--- src/rtl/mul8x8_seg_top_if.sv ---
// Bus between the 8x8 multiplier/readout block and its user: start, operands, five segment codes.
interface mul8x8_seg_top_if;
    logic       st;
    logic [7:0] a;
    logic [7:0] b;
    logic [6:0] answer0;
    logic [6:0] answer1;
    logic [6:0] answer2;
    logic [6:0] answer3;
    logic [6:0] answer4;

    modport master (
        output st,
        output a,
        output b,
        input  answer0,
        input  answer1,
        input  answer2,
        input  answer3,
        input  answer4
    );

    modport slave (
        input  st,
        input  a,
        input  b,
        output answer0,
        output answer1,
        output answer2,
        output answer3,
        output answer4
    );
endinterface

--- src/rtl/mul8x8_seg_top.sv ---
// Unsigned 8x8 shift-add multiplier, double-dabble to 5 BCD digits, registered 7-segment outputs.
// Optional macro LEADING_ZERO_BLANK_EN blanks leading zero digits answer4..answer1.
module mul8x8_seg_top (
    input  logic            clk,
    input  logic            rst,
    mul8x8_seg_top_if.slave bus
);
    localparam int N_DIG = 5;

    typedef enum logic [1:0] {
        S_IDLE,
        S_MUL,
        S_BCD,
        S_LOAD
    } state_t;

`ifdef LEADING_ZERO_BLANK_EN
    localparam logic [N_DIG-1:0][6:0] ANS_RESET = {7'h00, 7'h00, 7'h00, 7'h00, 7'h3F};
`else
    localparam logic [N_DIG-1:0][6:0] ANS_RESET = {7'h3F, 7'h3F, 7'h3F, 7'h3F, 7'h3F};
`endif

    state_t                  state_q, state_d;
    logic                    st_q, st_d;
    logic [15:0]             mcand_q, mcand_d;
    logic [7:0]              mplier_q, mplier_d;
    logic [15:0]             acc_q, acc_d;
    logic [19:0]             bcd_q, bcd_d;
    logic [3:0]              cnt_q, cnt_d;
    logic [N_DIG-1:0][6:0]   ans_q, ans_d;

    logic                    st_rise;
    logic [15:0]             acc_sum;
    logic [19:0]             bcd_adj;
    logic [35:0]             dd_shift;
    logic [N_DIG-1:0][6:0]   seg_raw;
    logic [N_DIG-1:0][6:0]   seg_next;

    function automatic logic [6:0] seg7(input logic [3:0] n);
        logic [6:0] s;
        case (n)
            4'd0:    s = 7'h3F;
            4'd1:    s = 7'h06;
            4'd2:    s = 7'h5B;
            4'd3:    s = 7'h4F;
            4'd4:    s = 7'h66;
            4'd5:    s = 7'h6D;
            4'd6:    s = 7'h7D;
            4'd7:    s = 7'h07;
            4'd8:    s = 7'h7F;
            4'd9:    s = 7'h6F;
            default: s = 7'h00;
        endcase
        return s;
    endfunction

    assign st_rise = bus.st & ~st_q;
    // Product never exceeds 65025, so the carry out of this add is always zero.
    assign acc_sum  = acc_q + mcand_q;
    // The accumulator doubles as the binary shift source during conversion.
    assign dd_shift = {bcd_adj, acc_q} << 1;

    genvar gi;
    generate
        for (gi = 0; gi < N_DIG; gi++) begin : g_dig
            assign bcd_adj[gi*4 +: 4] = (bcd_q[gi*4 +: 4] >= 4'd5) ?
                                        bcd_q[gi*4 +: 4] + 4'd3 : bcd_q[gi*4 +: 4];
            assign seg_raw[gi] = seg7(bcd_q[gi*4 +: 4]);
`ifdef LEADING_ZERO_BLANK_EN
            if (gi == 0) begin : g_units
                assign seg_next[gi] = seg_raw[gi];
            end else begin : g_upper
                // Blank when this digit and every more significant one are zero.
                assign seg_next[gi] = (bcd_q[4*N_DIG-1 : gi*4] == '0) ? 7'h00 : seg_raw[gi];
            end
`else
            assign seg_next[gi] = seg_raw[gi];
`endif
        end
    endgenerate

    always_comb begin
        state_d  = state_q;
        st_d     = bus.st;
        mcand_d  = mcand_q;
        mplier_d = mplier_q;
        acc_d    = acc_q;
        bcd_d    = bcd_q;
        cnt_d    = cnt_q;
        ans_d    = ans_q;
        case (state_q)
            S_IDLE: begin
                if (st_rise) begin
                    mcand_d  = {8'h00, bus.a};
                    mplier_d = bus.b;
                    acc_d    = '0;
                    bcd_d    = '0;
                    cnt_d    = '0;
                    state_d  = S_MUL;
                end
            end
            S_MUL: begin
                if (mplier_q[0]) begin
                    acc_d = acc_sum;
                end
                mcand_d  = mcand_q << 1;
                mplier_d = mplier_q >> 1;
                cnt_d    = cnt_q + 4'd1;
                if (cnt_q == 4'd7) begin
                    cnt_d   = '0;
                    state_d = S_BCD;
                end
            end
            S_BCD: begin
                {bcd_d, acc_d} = dd_shift;
                cnt_d          = cnt_q + 4'd1;
                if (cnt_q == 4'd15) begin
                    cnt_d   = '0;
                    state_d = S_LOAD;
                end
            end
            S_LOAD: begin
                ans_d   = seg_next;
                state_d = S_IDLE;
            end
            default: begin
                state_d = S_IDLE;
            end
        endcase
    end

    always_ff @(posedge clk or posedge rst) begin
        if (rst) begin
            state_q  <= S_IDLE;
            st_q     <= 1'b0;
            mcand_q  <= '0;
            mplier_q <= '0;
            acc_q    <= '0;
            bcd_q    <= '0;
            cnt_q    <= '0;
            ans_q    <= ANS_RESET;
        end else begin
            state_q  <= state_d;
            st_q     <= st_d;
            mcand_q  <= mcand_d;
            mplier_q <= mplier_d;
            acc_q    <= acc_d;
            bcd_q    <= bcd_d;
            cnt_q    <= cnt_d;
            ans_q    <= ans_d;
        end
    end

    assign bus.answer0 = ans_q[0];
    assign bus.answer1 = ans_q[1];
    assign bus.answer2 = ans_q[2];
    assign bus.answer3 = ans_q[3];
    assign bus.answer4 = ans_q[4];
endmodule

--- src/flat_wrapper.sv ---
// flat-port wrapper written by rule: the top's interface ports become plain ports
module mul8x8_seg_top_flat 
  (clk, rst, bus_st, bus_a, bus_b, bus_answer0, bus_answer1, bus_answer2, bus_answer3, bus_answer4);
  mul8x8_seg_top_if bus_i ();
  input  logic clk;
  input  logic rst;
  input wire logic [$bits(bus_i.st)-1:0] bus_st;
  input wire logic [$bits(bus_i.a)-1:0] bus_a;
  input wire logic [$bits(bus_i.b)-1:0] bus_b;
  output wire logic [$bits(bus_i.answer0)-1:0] bus_answer0;
  output wire logic [$bits(bus_i.answer1)-1:0] bus_answer1;
  output wire logic [$bits(bus_i.answer2)-1:0] bus_answer2;
  output wire logic [$bits(bus_i.answer3)-1:0] bus_answer3;
  output wire logic [$bits(bus_i.answer4)-1:0] bus_answer4;
  assign bus_i.st = bus_st;
  assign bus_i.a = bus_a;
  assign bus_i.b = bus_b;
  assign bus_answer0 = bus_i.answer0;
  assign bus_answer1 = bus_i.answer1;
  assign bus_answer2 = bus_i.answer2;
  assign bus_answer3 = bus_i.answer3;
  assign bus_answer4 = bus_i.answer4;
  mul8x8_seg_top u_core (.clk(clk), .rst(rst), .bus(bus_i));
endmodule
--- config.mk ---
export PLATFORM = ihp-sg13g2
export DESIGN_NAME = mul8x8_seg_top_flat
export DESIGN_NICKNAME = d
export VERILOG_FILES = /design/src/rtl/mul8x8_seg_top_if.sv /design/src/rtl/mul8x8_seg_top.sv /design/src/flat_wrapper.sv
export SDC_FILE = /design/constraint.sdc
export NUM_CORES = 1
export LEC_CHECK = 0
export BUFFER_PORTS_ARGS = -buffer_cell sg13g2_buf_4
export CAP_MARGIN = 10
export CORE_AREA = 22 22 236 197
export DETAILED_ROUTE_END_ITERATION = 6
export DIE_AREA = 0 0 258 219
export MAX_ROUTING_LAYER = Metal4
export PLACE_DENSITY = 0.49
export RECOVER_POWER = 50
export SYNTH_ARGS = -nofsm -noshare
export SYNTH_HDL_FRONTEND = slang
export SYNTH_SLANG_ARGS = --single-unit
--- constraint.sdc ---
create_clock -name clk -period 3.35 [get_ports clk]
set_clock_uncertainty 0.1 [all_clocks]
set_input_delay 0.5025 -clock clk [delete_from_list [all_inputs] [get_ports clk]]
set_output_delay 0.5025 -clock clk [all_outputs]
set_load 0.02 [all_outputs]
## Yosys cells after proc, flatten, opt, wreduce, memory -nomap -nowiden

Memories as Yosys holds them, arrays and structs flattened. A register that Yosys moved wholly into a read port is not among the register bits.
Cells that the tools add are included.

- Flip-flop bits (word level): 67
- Bits in latches: 0
- Bits in writable memories: 0
- Memory bits (read-only): 560
- Input port bits: 19
- Logic and storage cells: 66
- Memories: 5

Memories:

| memory | words | bits a word | read ports | clocked after memory_dff | wr ports | RTL line | text |
|---|---|---|---|---|---|---|---|
| (name not given) | 16 | 7 | 1 | 1 | 0 | mul8x8_seg_top.sv:41 | `case (n)` |
| (name not given) | 16 | 7 | 1 | 1 | 0 | mul8x8_seg_top.sv:41 |  |
| (name not given) | 16 | 7 | 1 | 1 | 0 | mul8x8_seg_top.sv:41 |  |
| (name not given) | 16 | 7 | 1 | 1 | 0 | mul8x8_seg_top.sv:41 |  |
| (name not given) | 16 | 7 | 1 | 1 | 0 | mul8x8_seg_top.sv:41 |  |

- Add/sub/neg operators: 7
- Multiply operators: 0
- Divide/modulo/power cells: 0
- $lt $le $gt $ge: 5
- Eq/ne operators: 9
- Shifts and indexed selects: 0
- Multiplexer cells: 22
- Bitwise logic cells: 2
- Reductions and logical operators: 9

Operators with widths:

| operator | count |
|---|---|
| $mux 16 | 3 |
| $pmux 16 s3 | 1 |
| $pmux 20 s2 | 1 |
| $pmux 16 s2 | 1 |
| $mux 4 | 7 |
| $ge 4x3->1 const B | 5 |
| $mux 20 | 1 |
| $add 16x16->16 | 1 |
| $add 4x2->4 const B | 4 |
| $pmux 8 s2 | 1 |
| $pmux 4 s3 | 1 |
| $mux 8 | 1 |
| $ne 2x1->1 const B | 4 |
| $pmux 2 s4 | 1 |
| $mux 2 | 3 |
| $reduce_and 2->1 | 3 |
| $reduce_and 3->1 | 2 |
| $add 4x1->4 const B | 1 |
| $eq 2x2->1 const B | 2 |
| $eq 4x3->1 const B | 1 |
| $eq 4x4->1 const B | 1 |
| $reduce_bool 2->1 | 2 |
| $add 3x2->3 const B | 1 |
| $mux 3 | 1 |
| 5 further kinds | 5 |

## Depth between registers and ports, before layout

Gate-level depths: netlist of run 1.

- Depth after elaboration: 4
- Mapped depth: 13

## Worst setup path before layout of run 1

No wires, ideal clock.

- Path type: reg-to-reg
- Start: register u_core.mcand_q[0]
- End: register u_core.acc_q[14]
- Setup time: 125 ps
- Arrival time: 1641 ps
- Slack: 1484 ps
- Stages on the path, launching flop included: 13
- Buffers on the path: 1
- Period minus slack after synthesis: 1866 ps
- Cells stage by stage: dfrbpq_1 a22oi_1 a221oi_1 or4_1 buf_4 a221oi_1 a21oi_2 o21ai_1 o21ai_1 a221oi_1 xnor2_1 a221oi_1 a21oi_1

- Cells in the longest elaborated chain, start to end: 3

RTL lines:

| what | RTL line | text |
|---|---|---|
| from (decl) | mul8x8_seg_top.sv:25 | `logic [15:0] mcand_q, mcand_d;` |
| from (signal assigned) | mul8x8_seg_top.sv:145 | `mcand_q <= mcand_d;` |
| $add 16x16->16 | mul8x8_seg_top.sv:59 | `assign acc_sum = acc_q + mcand_q;` |
| $mux 16 | mul8x8_seg_top.sv:103 | `if (mplier_q[0]) begin` |
| $pmux 16 s3 | mul8x8_seg_top.sv:91 | `case (state_q)` |
| to (signal assigned) | mul8x8_seg_top.sv:138 | `acc_q <= '0;` |
| to (signal assigned) | mul8x8_seg_top.sv:147 | `acc_q <= acc_d;` |
| to (decl) | mul8x8_seg_top.sv:27 | `logic [15:0] acc_q, acc_d;` |

No other way between the ends. The select of a mux whose other input is x is not followed.
A chain may end at the register's enable or synchronous reset.

## Final worst setup path of run 1

Same ends and word-level chain as after synthesis.

==> results.toml, run 1 <==
[detailed_routing]
routed_wl_mm = 19.9
drtPass1Iterations = 4
drtAntennaViolNets = 0
drc_errors = 0
via_count = 5201
first_iter_violations = 188
avgViaCountPerCell = 6.03
wl_per_cell_um = 23.1

[flow_run]
drv_cap = 0

[place]
io_buffers = 53
placed_area_um2 = 11700
dp_cells = 835
gp_congestion = 0.597
post-dp-hpwl_mm = 14.9

[min_path]
hold_class = "reg -> reg"

[clock_network]
cts_root_buf = "buf_8"
hold_buffers = 0
clk_latency_ps = 300
numCtsBuffers = 17
htreeDepth = 4
clk_path_buf_depth = 2
ctsResizeCount = 0
clk_pin_slew_ps = 30
cts_setup_buffers = 0
cts_tree = "done"
clock_sinks = 102

[worst_setup_path]
cpMostUsedCell = "a221oi_1"
worstPathCellList = "a22oi_1 -> a221oi_1 -> or4_1 -> a221oi_1 -> a21oi_2 -> o21ai_1 -> o21ai_1 -> a221oi_1 -> xnor2_1 -> a221oi_1 -> a21oi_1"
critPathMaxFanout = 6
end_kind = "register"
cpPeakStageDelay_ps = 300
worstPathRequired_ps = 3420
crit_path_top_delay_cell = "or4_1"
path_class = "reg -> reg"
arrival_ps = 2180
critPathLaunchType = "register"

[yosys]
synth.net_count = 800
ys_warn_count = 1
synth.avg_cell_area_um2 = 13.9
synth-seq-area-share = 0.459
syn_inst = 781
syn_area_um2 = 10900
ys_ff_latch = 102
synthFlopType = "dfrbpq_1"
ys_types = 27

[die]
dieArea_um2 = 56500
fp.dieW_um = 258
initial_utilization = 0.293
die_h_um = 219
taps = 0
coreArea_um2 = 37100
rows = 46
io-pin-count = 54

[sta]
drv_fanout = 1
rsz0062_at_grt = "false"
setup_violations = 0
hold_violations = 0
max_freq_mhz = 475
drv_slew = 0
min_period_ps = 2100
finalCritPeriodShare = 0.628
setup_tns_ps = 0
slew_headroom = 0.818
worstMarginPinSlew_ps = 457

[global_routing]
grt_max_degree = 17
grt_pass1_wl_mm = 32.8
grt_overflow = 0
track_usage = 0.0667
grt_pass1_vias = 5535
antenna_found_initial = 0

[finish]
stdcell_area_um2 = 12300
finalNetCount = 873
stdcell_count = 862
syn2layout_area_growth_pct = 13.0
final_util = 0.331
drive_gt1_frac = 0.0568
diodes = 0

[pwr]
cellInternalPower_uw = 3700
pwr_density_cell_nw_per_um2 = 438
p_leak_uw = 1.60
netSwitchingFraction = 0.312
ir_drop_mv = 5.26
p_comb_frac = 0.319
power.share.sequential = 0.476
p_clk_frac = 0.205
p_switching_uw = 1680

[status]
outcome = "complete, but fails checks"
violations = "max-fanout violations"
[per-stage QoR]
step / total power, µW / hold slack, ps / worst slack (ps)
after floorplan: 3850 / 162 / 785
after global placement: 4380 / 173 / 1260
after detailed placement: 4380 / 175 / 1230
after CTS: 5510 / 175 / 1210
after global routing: 5760 / 195 / 1010
final: 5380 / 180 / 1250
[cells in the mapped netlist (9+ instances only)]
library cell	number	area (µm²)
dfrbpq_1	102	5000
or2_1	9	81.6
and2_1	16	145
a22oi_1	46	499
nor2b_1	10	90.7
a21oi_1	67	608
nand2_1	87	631
a21o_1	13	165
buf_1	75	544
xnor2_1	18	261
nand3_1	9	81.6
nor3_1	20	181
nor2_1	78	566
o21ai_1	109	989
a221oi_1	18	261
inv_1	76	414
[cell type report]
cell class / count / area, µm²
fillers: 2487 / 24800
flip-flops and latches: 102 / 5000
multi-input cells: 526 / 4910
repair buffers: 131 / 1180
clock buffers: 17 / 749
inverters: 76 / 414
clock inverters: 10 / 54.4
[worst paths after layout]
| kind | depth (start not counted) | slack, ps | startpoint | endpoint |
|---|---|---|---|---|
| setup / recovery | 11 | 1250 | u_core.mcand_q[0] | u_core.acc_q[14] |
| hold / removal | 2 | 180 | u_core.bus.answer0[2] | u_core.bus.answer0[2] |
| setup reg to reg | 11 | 1250 | u_core.mcand_q[0] | u_core.acc_q[14] |
| hold reg to reg | 2 | 180 | u_core.bus.answer0[2] | u_core.bus.answer0[2] |
| max in group asynchronous | 5 | 1910 | rst | u_core.mplier_q[1] |
| min in group asynchronous | 2 | 540 | rst | u_core.bcd_q[12] |
[per-layer routing]
metal | GRT usage | wire, µm | up-vias
Metal4 | 0 | 135 | 0
Metal2 | 0.109 | 10100 | 2335
Metal1 | - | - | 2847
Metal5 | - | 0 | -
Metal3 | 0.0864 | 9650 | 19
[placed cells by master (no fill, tap or decap), drive strengths merged]
cell,instances
nand3,9
nor3,21
nor2b,10
a21o,13
and2,16
inv,86
xnor2,18
or4,1
a22oi,46
dfrbpq,102
nor2,79
a221oi,18
nand2,87
mux2,5
nand2b,8
a21oi,68
dlygate4sd2,2
nor4,1
nand3b,2
buf,146
xor2,6
o21ai,109
or2,9
[cells by family (layout without fill, tap and decap cells)]
group           count (synthesis)  after routing  share of synthesized area
simple gates                  243            243                      0.177
buf+inv                       153            234                     0.0902
xor+xnor                       24             24                     0.0320
compound gates                254            254                      0.233
flops                         102            102                      0.459
mux                             5              5                    0.00834
[flip-flops by register name, indices dropped and copies added, names as in the netlist]
signal	flops
u_core.cnt_q	4
u_core.bus.answer1	7
u_core.bcd_q	20
u_core.mcand_q	16
u_core.acc_q	16
u_core.bus.answer3	7
u_core.mplier_q	8
u_core.state_q	2
u_core.bus.answer0	7
u_core.st_q	1
u_core.bus.answer2	7
u_core.bus.answer4	7
[power by group through the flow]
stage	combinational [µW]	sequential [µW]	clock [µW]
6_report	1720	2560	1100
3_5_place_dp	1800	2580	0
3_3_place_gp	1800	2580	0
5_1_grt	1970	2610	1180
2_1_floorplan	1400	2440	0
4_1_cts	1810	2570	1130
[critical path, delay by kind of cell, from the launching register on]
kind	cells	cell delay, ps
flip-flops	1	220
AO/OA/AOI/OAI	9	1230
AND/OR/NAND/NOR	1	300
XOR/XNOR	1	130
Power figures use the tool's default switching activity.
==> inputs of run 2 (changes only) <==
==> constraint.sdc (replaced) <==
create_clock -name clk -period 1.95 [get_ports clk]
set_clock_uncertainty 0.1 [all_clocks]
set_input_delay 0.2925 -clock clk [delete_from_list [all_inputs] [get_ports clk]]
set_output_delay 0.2925 -clock clk [all_outputs]
set_load 0.02 [all_outputs]
==> run 2 against run 1 <==
  * The flow still finishes with violations (max-fanout violations)
  * Power is 75% higher
  * Global-route usage hardly changed
  * Flip-flop and latch count stayed put
  * Critical endpoint is now u_core.acc_q[13]
  * Highest routed layer unchanged
==> results.toml, run 2 (same netlist as run 1, synthesis figures left out) <==
[status]
outcome = "complete, but fails checks"
violations = "max-fanout violations"

[detailed_routing]
drtAntennaViolNets = 0
drtPass1Iterations = 4
routed_wl_mm = 20.4
via_count = 5345
first_iter_violations = 189
wl_per_cell_um = 22.9
routed-wl-metal3_mm = 9.89
wl_metal2_mm = 10.2
avgViaCountPerCell = 6.00
drc_errors = 0
wl_metal4_um = 241

[worst_setup_path]
arrival_ps = 1990
r2r_slack_ps = 30
crit_path_start = "u_core.mcand_q[1]"
end_kind = "register"
r2r-end = "u_core.acc_q[13]"
critPathLaunchType = "register"
critPathMaxFanout = 4
rr_startpoint = "u_core.mcand_q[1]"
worstPathRequired_ps = 2020
path_class = "reg -> reg"
rr_worst_depth = 12
endpoint = "u_core.acc_q[13]"

[finish]
stdcell_count = 891
reg.largest.list = "u_core.bcd_q x20, u_core.acc_q x16, u_core.mcand_q x16"
seq_area_um2 = 5000
drive_gt1_frac = 0.0763
syn2layout_area_growth_pct = 15.9
final_common_cell = "buf_1"
largest_reg_flops = 20
finalNetCount = 902
diodes = 0
nFillCells = 2469
multi_input_comb_area_um2 = 4930
final_cell_mix = "115 x buf_1, 109 x o21ai_1, 99 x dfrbpq_1"
top_register = "u_core.bcd_q"

[clock_network]
cts_tree = "done"
htreeDepth = 4
clk_pin_slew_ps = 30
clock_sinks = 102
clk_latency_ps = 300
cts_root_buf = "buf_8"
numCtsBuffers = 17
clk_path_buf_depth = 2

[global_routing]
antenna_found_initial = 0
grt_overflow = 0
grt_pass1_wl_mm = 33.0
track_usage = 0.0672
grt_max_degree = 17
grt_pass1_vias = 5565

[sta]
whs_ps = 56.8
drv_slew = 0
rsz0062_at_grt = "true"
min_period_ps = 1920
drv_fanout = 1
hold_violations = 0
slew_headroom = 0.825
finalCritPeriodShare = 0.985
worstMarginPinSlew_ps = 438
max_freq_mhz = 520
setup_violations = 0

[place]
io_buffers = 53
gp_congestion = 0.603
post-dp-hpwl_mm = 15.3
dp_cells = 862

[pwr]
total_power_uw = 9450
ir_drop_mv = 13.2
p_leak_uw = 1.58
pwr_density_cell_nw_per_um2 = 749

[die]
die_h_um = 219
coreArea_um2 = 37100
io-pin-count = 54
fp.dieW_um = 258
taps = 0
initial_utilization = 0.293
rows = 46
dieArea_um2 = 56500

[flow_run]
drv_cap = 0

[min_path]
hold_class = "in -> reg"
-- run 2: worst min path at each step --
stage	depth (start not counted)	from	to	slack, ps
after floorplan	2	u_core.mplier_q[2]	u_core.mplier_q[2]	160
after global placement	2	u_core.bus.answer4[2]	u_core.bus.answer4[2]	170
after detailed placement	2	u_core.bcd_q[10]	u_core.bcd_q[10]	180
after CTS	3	bus_b[7]	u_core.mplier_q[7]	30
after global routing	3	bus_b[7]	u_core.mplier_q[7]	30
final	3	bus_b[7]	u_core.mplier_q[7]	60
-- run 2: layout make-up --
cell class,instances,area share
inverter,76,0.0328
timing repair buffer,160,0.116
clock buffer,17,0.0594
clock inverter,10,0.00431
multi-input combinational,526,0.391
sequential,102,0.396
-- run 2: metrics by stage --
| step | setup WS (ps) | instance area (µm²) | TNS (ps) | util |
|---|---|---|---|---|
| after floorplan | 83.6 | 10900 | 0 | - |
| after global placement | 41.8 | 11900 | 0 | 0.319 |
| after detailed placement | 32.5 | 11900 | 0 | 0.319 |
| after CTS | 1.21 | 12700 | 0 | 0.341 |
| after global routing | -95.1 | 12600 | -234 | 0.340 |
| final | 28.4 | 12600 | 0 | 0.340 |
-- run 2: repair_timing --
action / in CTS / in global routing
setup buffers: 0 / 1
resized for setup: 0 / 7
hold endpoints to repair: 1 / 0
endpoints found under the setup margin: 0 / 4
hold buffers: 1 / 0
-- run 2: power breakdown --
part / switching, µW / internal, µW
registers: 390 / 3960
logic: 1910 / 1280
clock network: 657 / 1240
total: 2960 / 6490
-- run 2: worst max-delay path, cell delays in order, from the launching register on --
cell and delay (ps):
dfrbpq_2 200, a22oi_1 160, a221oi_1 70, or4_1 240, a221oi_1 200, a21oi_2 100, buf_1 80, o21ai_1 90
a221oi_1 170, xnor2_1 160, nor3_2 90, a21oi_1 50, o21ai_1 80
-- run 2: metal layers --
layer   share of wire  up-vias  GRT usage
Metal2           0.50     2391      0.110
Metal3           0.49       56     0.0864
Metal1              -     2898          -
Metal5              0        -          -
Metal4          0.012        0          0
==> inputs of run 3 (changes only) <==
--- a/config.mk
+++ b/config.mk
@@ -11,7 +11,7 @@
 export DETAILED_ROUTE_END_ITERATION = 6
 export DIE_AREA = 0 0 258 219
 export MAX_ROUTING_LAYER = Metal4
-export PLACE_DENSITY = 0.49
+export PLACE_DENSITY = 0.5
 export RECOVER_POWER = 50
 export SYNTH_ARGS = -nofsm -noshare
 export SYNTH_HDL_FRONTEND = slang
==> constraint.sdc (replaced) <==
create_clock -name clk -period 1.7 [get_ports clk]
set_clock_uncertainty 0.1 [all_clocks]
set_input_delay 0.255 -clock clk [delete_from_list [all_inputs] [get_ports clk]]
set_output_delay 0.255 -clock clk [all_outputs]
set_load 0.02 [all_outputs]
==> run 3 against run 2 <==
  * Largest cell class unchanged
  * The flow finishes with violations (max-fanout violations, negative setup slack)
  * Register-to-register slack worse by 220 ps
  * Via count up 2.9%
  * Flip-flop and latch count unchanged
  * Die area did not move
  * Non-clock buffer count is 41 higher
==> results.toml, run 3 (same netlist as run 1, synthesis figures left out) <==
[status]
outcome = "complete, but fails checks"
violations = "max-fanout violations, negative setup slack"

[worst_setup_path]
cpMostUsedCell = "a221oi_1"
critPathMaxFanout = 4
cpLargestDelayFamily = "compound AO/OA/AOI/OAI gates"
arrival_ps = 1950
path_buf_inv = 3
rr_worst_depth = 13
critPathLaunchType = "register"
path_class = "reg -> reg"
crit_path_top_delay_cell = "or4_1"
worstPathRequired_ps = 1760
r2r_slack_ps = -190
end_kind = "register"
r2r-end = "u_core.acc_q[15]"
cpPeakStageDelay_ps = 260
crit_path_start = "u_core.mcand_q[1]"
rr_startpoint = "u_core.mcand_q[1]"
worstPathCellList = "a22oi_1 -> a221oi_1 -> or4_1 -> a221oi_1 -> a21oi_2 -> buf_1 -> nor2_2 -> a221oi_1 -> buf_2 -> buf_2 -> o21ai_1 -> nand2_1 -> a221oi_1"

[clock_network]
numCtsBuffers = 17
htreeDepth = 4
clk_pin_slew_ps = 30
cts_root_buf = "buf_8"
clock_sinks = 102
clk_path_buf_depth = 2
cts_tree = "done"
clk_latency_ps = 310

[sta]
setup_tns_ps = -634
drv_slew = 0
rsz0062_at_grt = "true"
worstMarginPinSlew_ps = 253
setup_ws_ps = -192
hold_violations = 0
drv_fanout = 1
min_period_ps = 1890
max_freq_mhz = 529
slew_headroom = 0.899
setup_violations = 5
whs_ps = 58.2
finalCritPeriodShare = 1.11

[finish]
nFillCells = 2460
stdcell_count = 937
drive_gt1_frac = 0.0907
final_cell_mix = "146 x buf_1, 109 x o21ai_1, 97 x dfrbpq_1"
top_register = "u_core.bcd_q"
final_common_cell = "buf_1"
syn2layout_area_growth_pct = 20.0
stdcell_area_um2 = 13100
reg.largest.list = "u_core.bcd_q x20, u_core.acc_q x16, u_core.mcand_q x16"
finalNetCount = 943
diodes = 0
largest_reg_flops = 20

[global_routing]
antenna_found_initial = 0
grt_pass1_wl_mm = 33.7
grt_max_degree = 17
grt_overflow = 0
track_usage = 0.0696
grt_pass1_vias = 5735

[pwr]
total_power_uw = 11100
ir_drop_mv = 15.8
pwr_density_cell_nw_per_um2 = 852
p_leak_uw = 1.56

[place]
post-dp-hpwl_mm = 15.5
io_buffers = 53
placed_area_um2 = 12200
gp_congestion = 0.601
dp_cells = 894

[detailed_routing]
via_count = 5502
routed_wl_mm = 20.9
wl_per_cell_um = 22.3
drtPass1Iterations = 4
avgViaCountPerCell = 5.87
drc_errors = 0
drtAntennaViolNets = 0
first_iter_violations = 227

[die]
io-pin-count = 54
coreArea_um2 = 37100
initial_utilization = 0.293
dieArea_um2 = 56500
fp.dieW_um = 258
taps = 0
die_h_um = 219
rows = 46

[min_path]
hold_start = "bus_b[1]"
holdPathStages = 3
hold_class = "in -> reg"
min_to = "u_core.mplier_q[1]"

[flow_run]
drv_cap = 0
## run 3: changes by cell type in the layout (fill, tap and decap cells not counted), moves of 3 or more
cell,before,now
nor2_2,1,4
buf_2,4,9
buf_4,38,44
nor2_1,78,75
buf_1,115,146
## run 3: tightest hold or removal path: cells and delay by family
kind,cells,cell delay [ps]
buffers and inverters,1,60
AO/OA/AOI/OAI,2,120
## run 3: per-stage QoR
stage | util | setup slack (ps)
final | 0.352 | -192
after global routing | 0.352 | -360
after CTS | 0.353 | -181
after detailed placement | 0.328 | -133
after global placement | 0.328 | -106
after floorplan | - | -149
## run 3: cell type report
cell class | instances | area (µm²) | area share
Multi-Input combinational cell | 526 | 4930 | 0.378
Sequential cell | 102 | 5010 | 0.383
Clock inverter | 10 | 54.4 | 0.00417
Timing Repair Buffer | 201 | 1870 | 0.143
Inverter | 76 | 414 | 0.0317
Clock buffer | 22 | 786 | 0.0602
## run 3: power by group
part / internal, µW / switching, µW
combinational: 1640 / 2280
clock: 1460 / 767
sequential: 4550 / 429
## run 3: layer usage
| layer | global-route usage | wire, µm | vias up | share of wire |
|---|---|---|---|---|
| Metal1 | - | - | 2990 | - |
| Metal2 | 0.111 | 10400 | 2473 | 0.50 |
| Metal3 | 0.0908 | 10200 | 39 | 0.49 |
| Metal4 | 0.00101 | 272 | 0 | 0.013 |
| Metal5 | - | 0 | - | 0 |
## run 3: how the worst max path moves through the flow
| stage | end | cells after the start |
|---|---|---|
| after global placement | u_core.acc_q[14] | 11 |
| after detailed placement | u_core.acc_q[15] | 12 |
| final | u_core.acc_q[15] | 13 |
| after floorplan | u_core.acc_q[14] | 12 |
| after global routing | u_core.acc_q[15] | 13 |
| after CTS | u_core.acc_q[14] | 11 |
## run 3: repair_timing
action,4_1_cts,5_1_grt
setup buffers,4,4
gates resized for setup,2,6
hold buffers,3,0
setup endpoints to repair,5,11
pin swaps,14,13
cloned,0,0
endpoints found under the hold margin,3,0
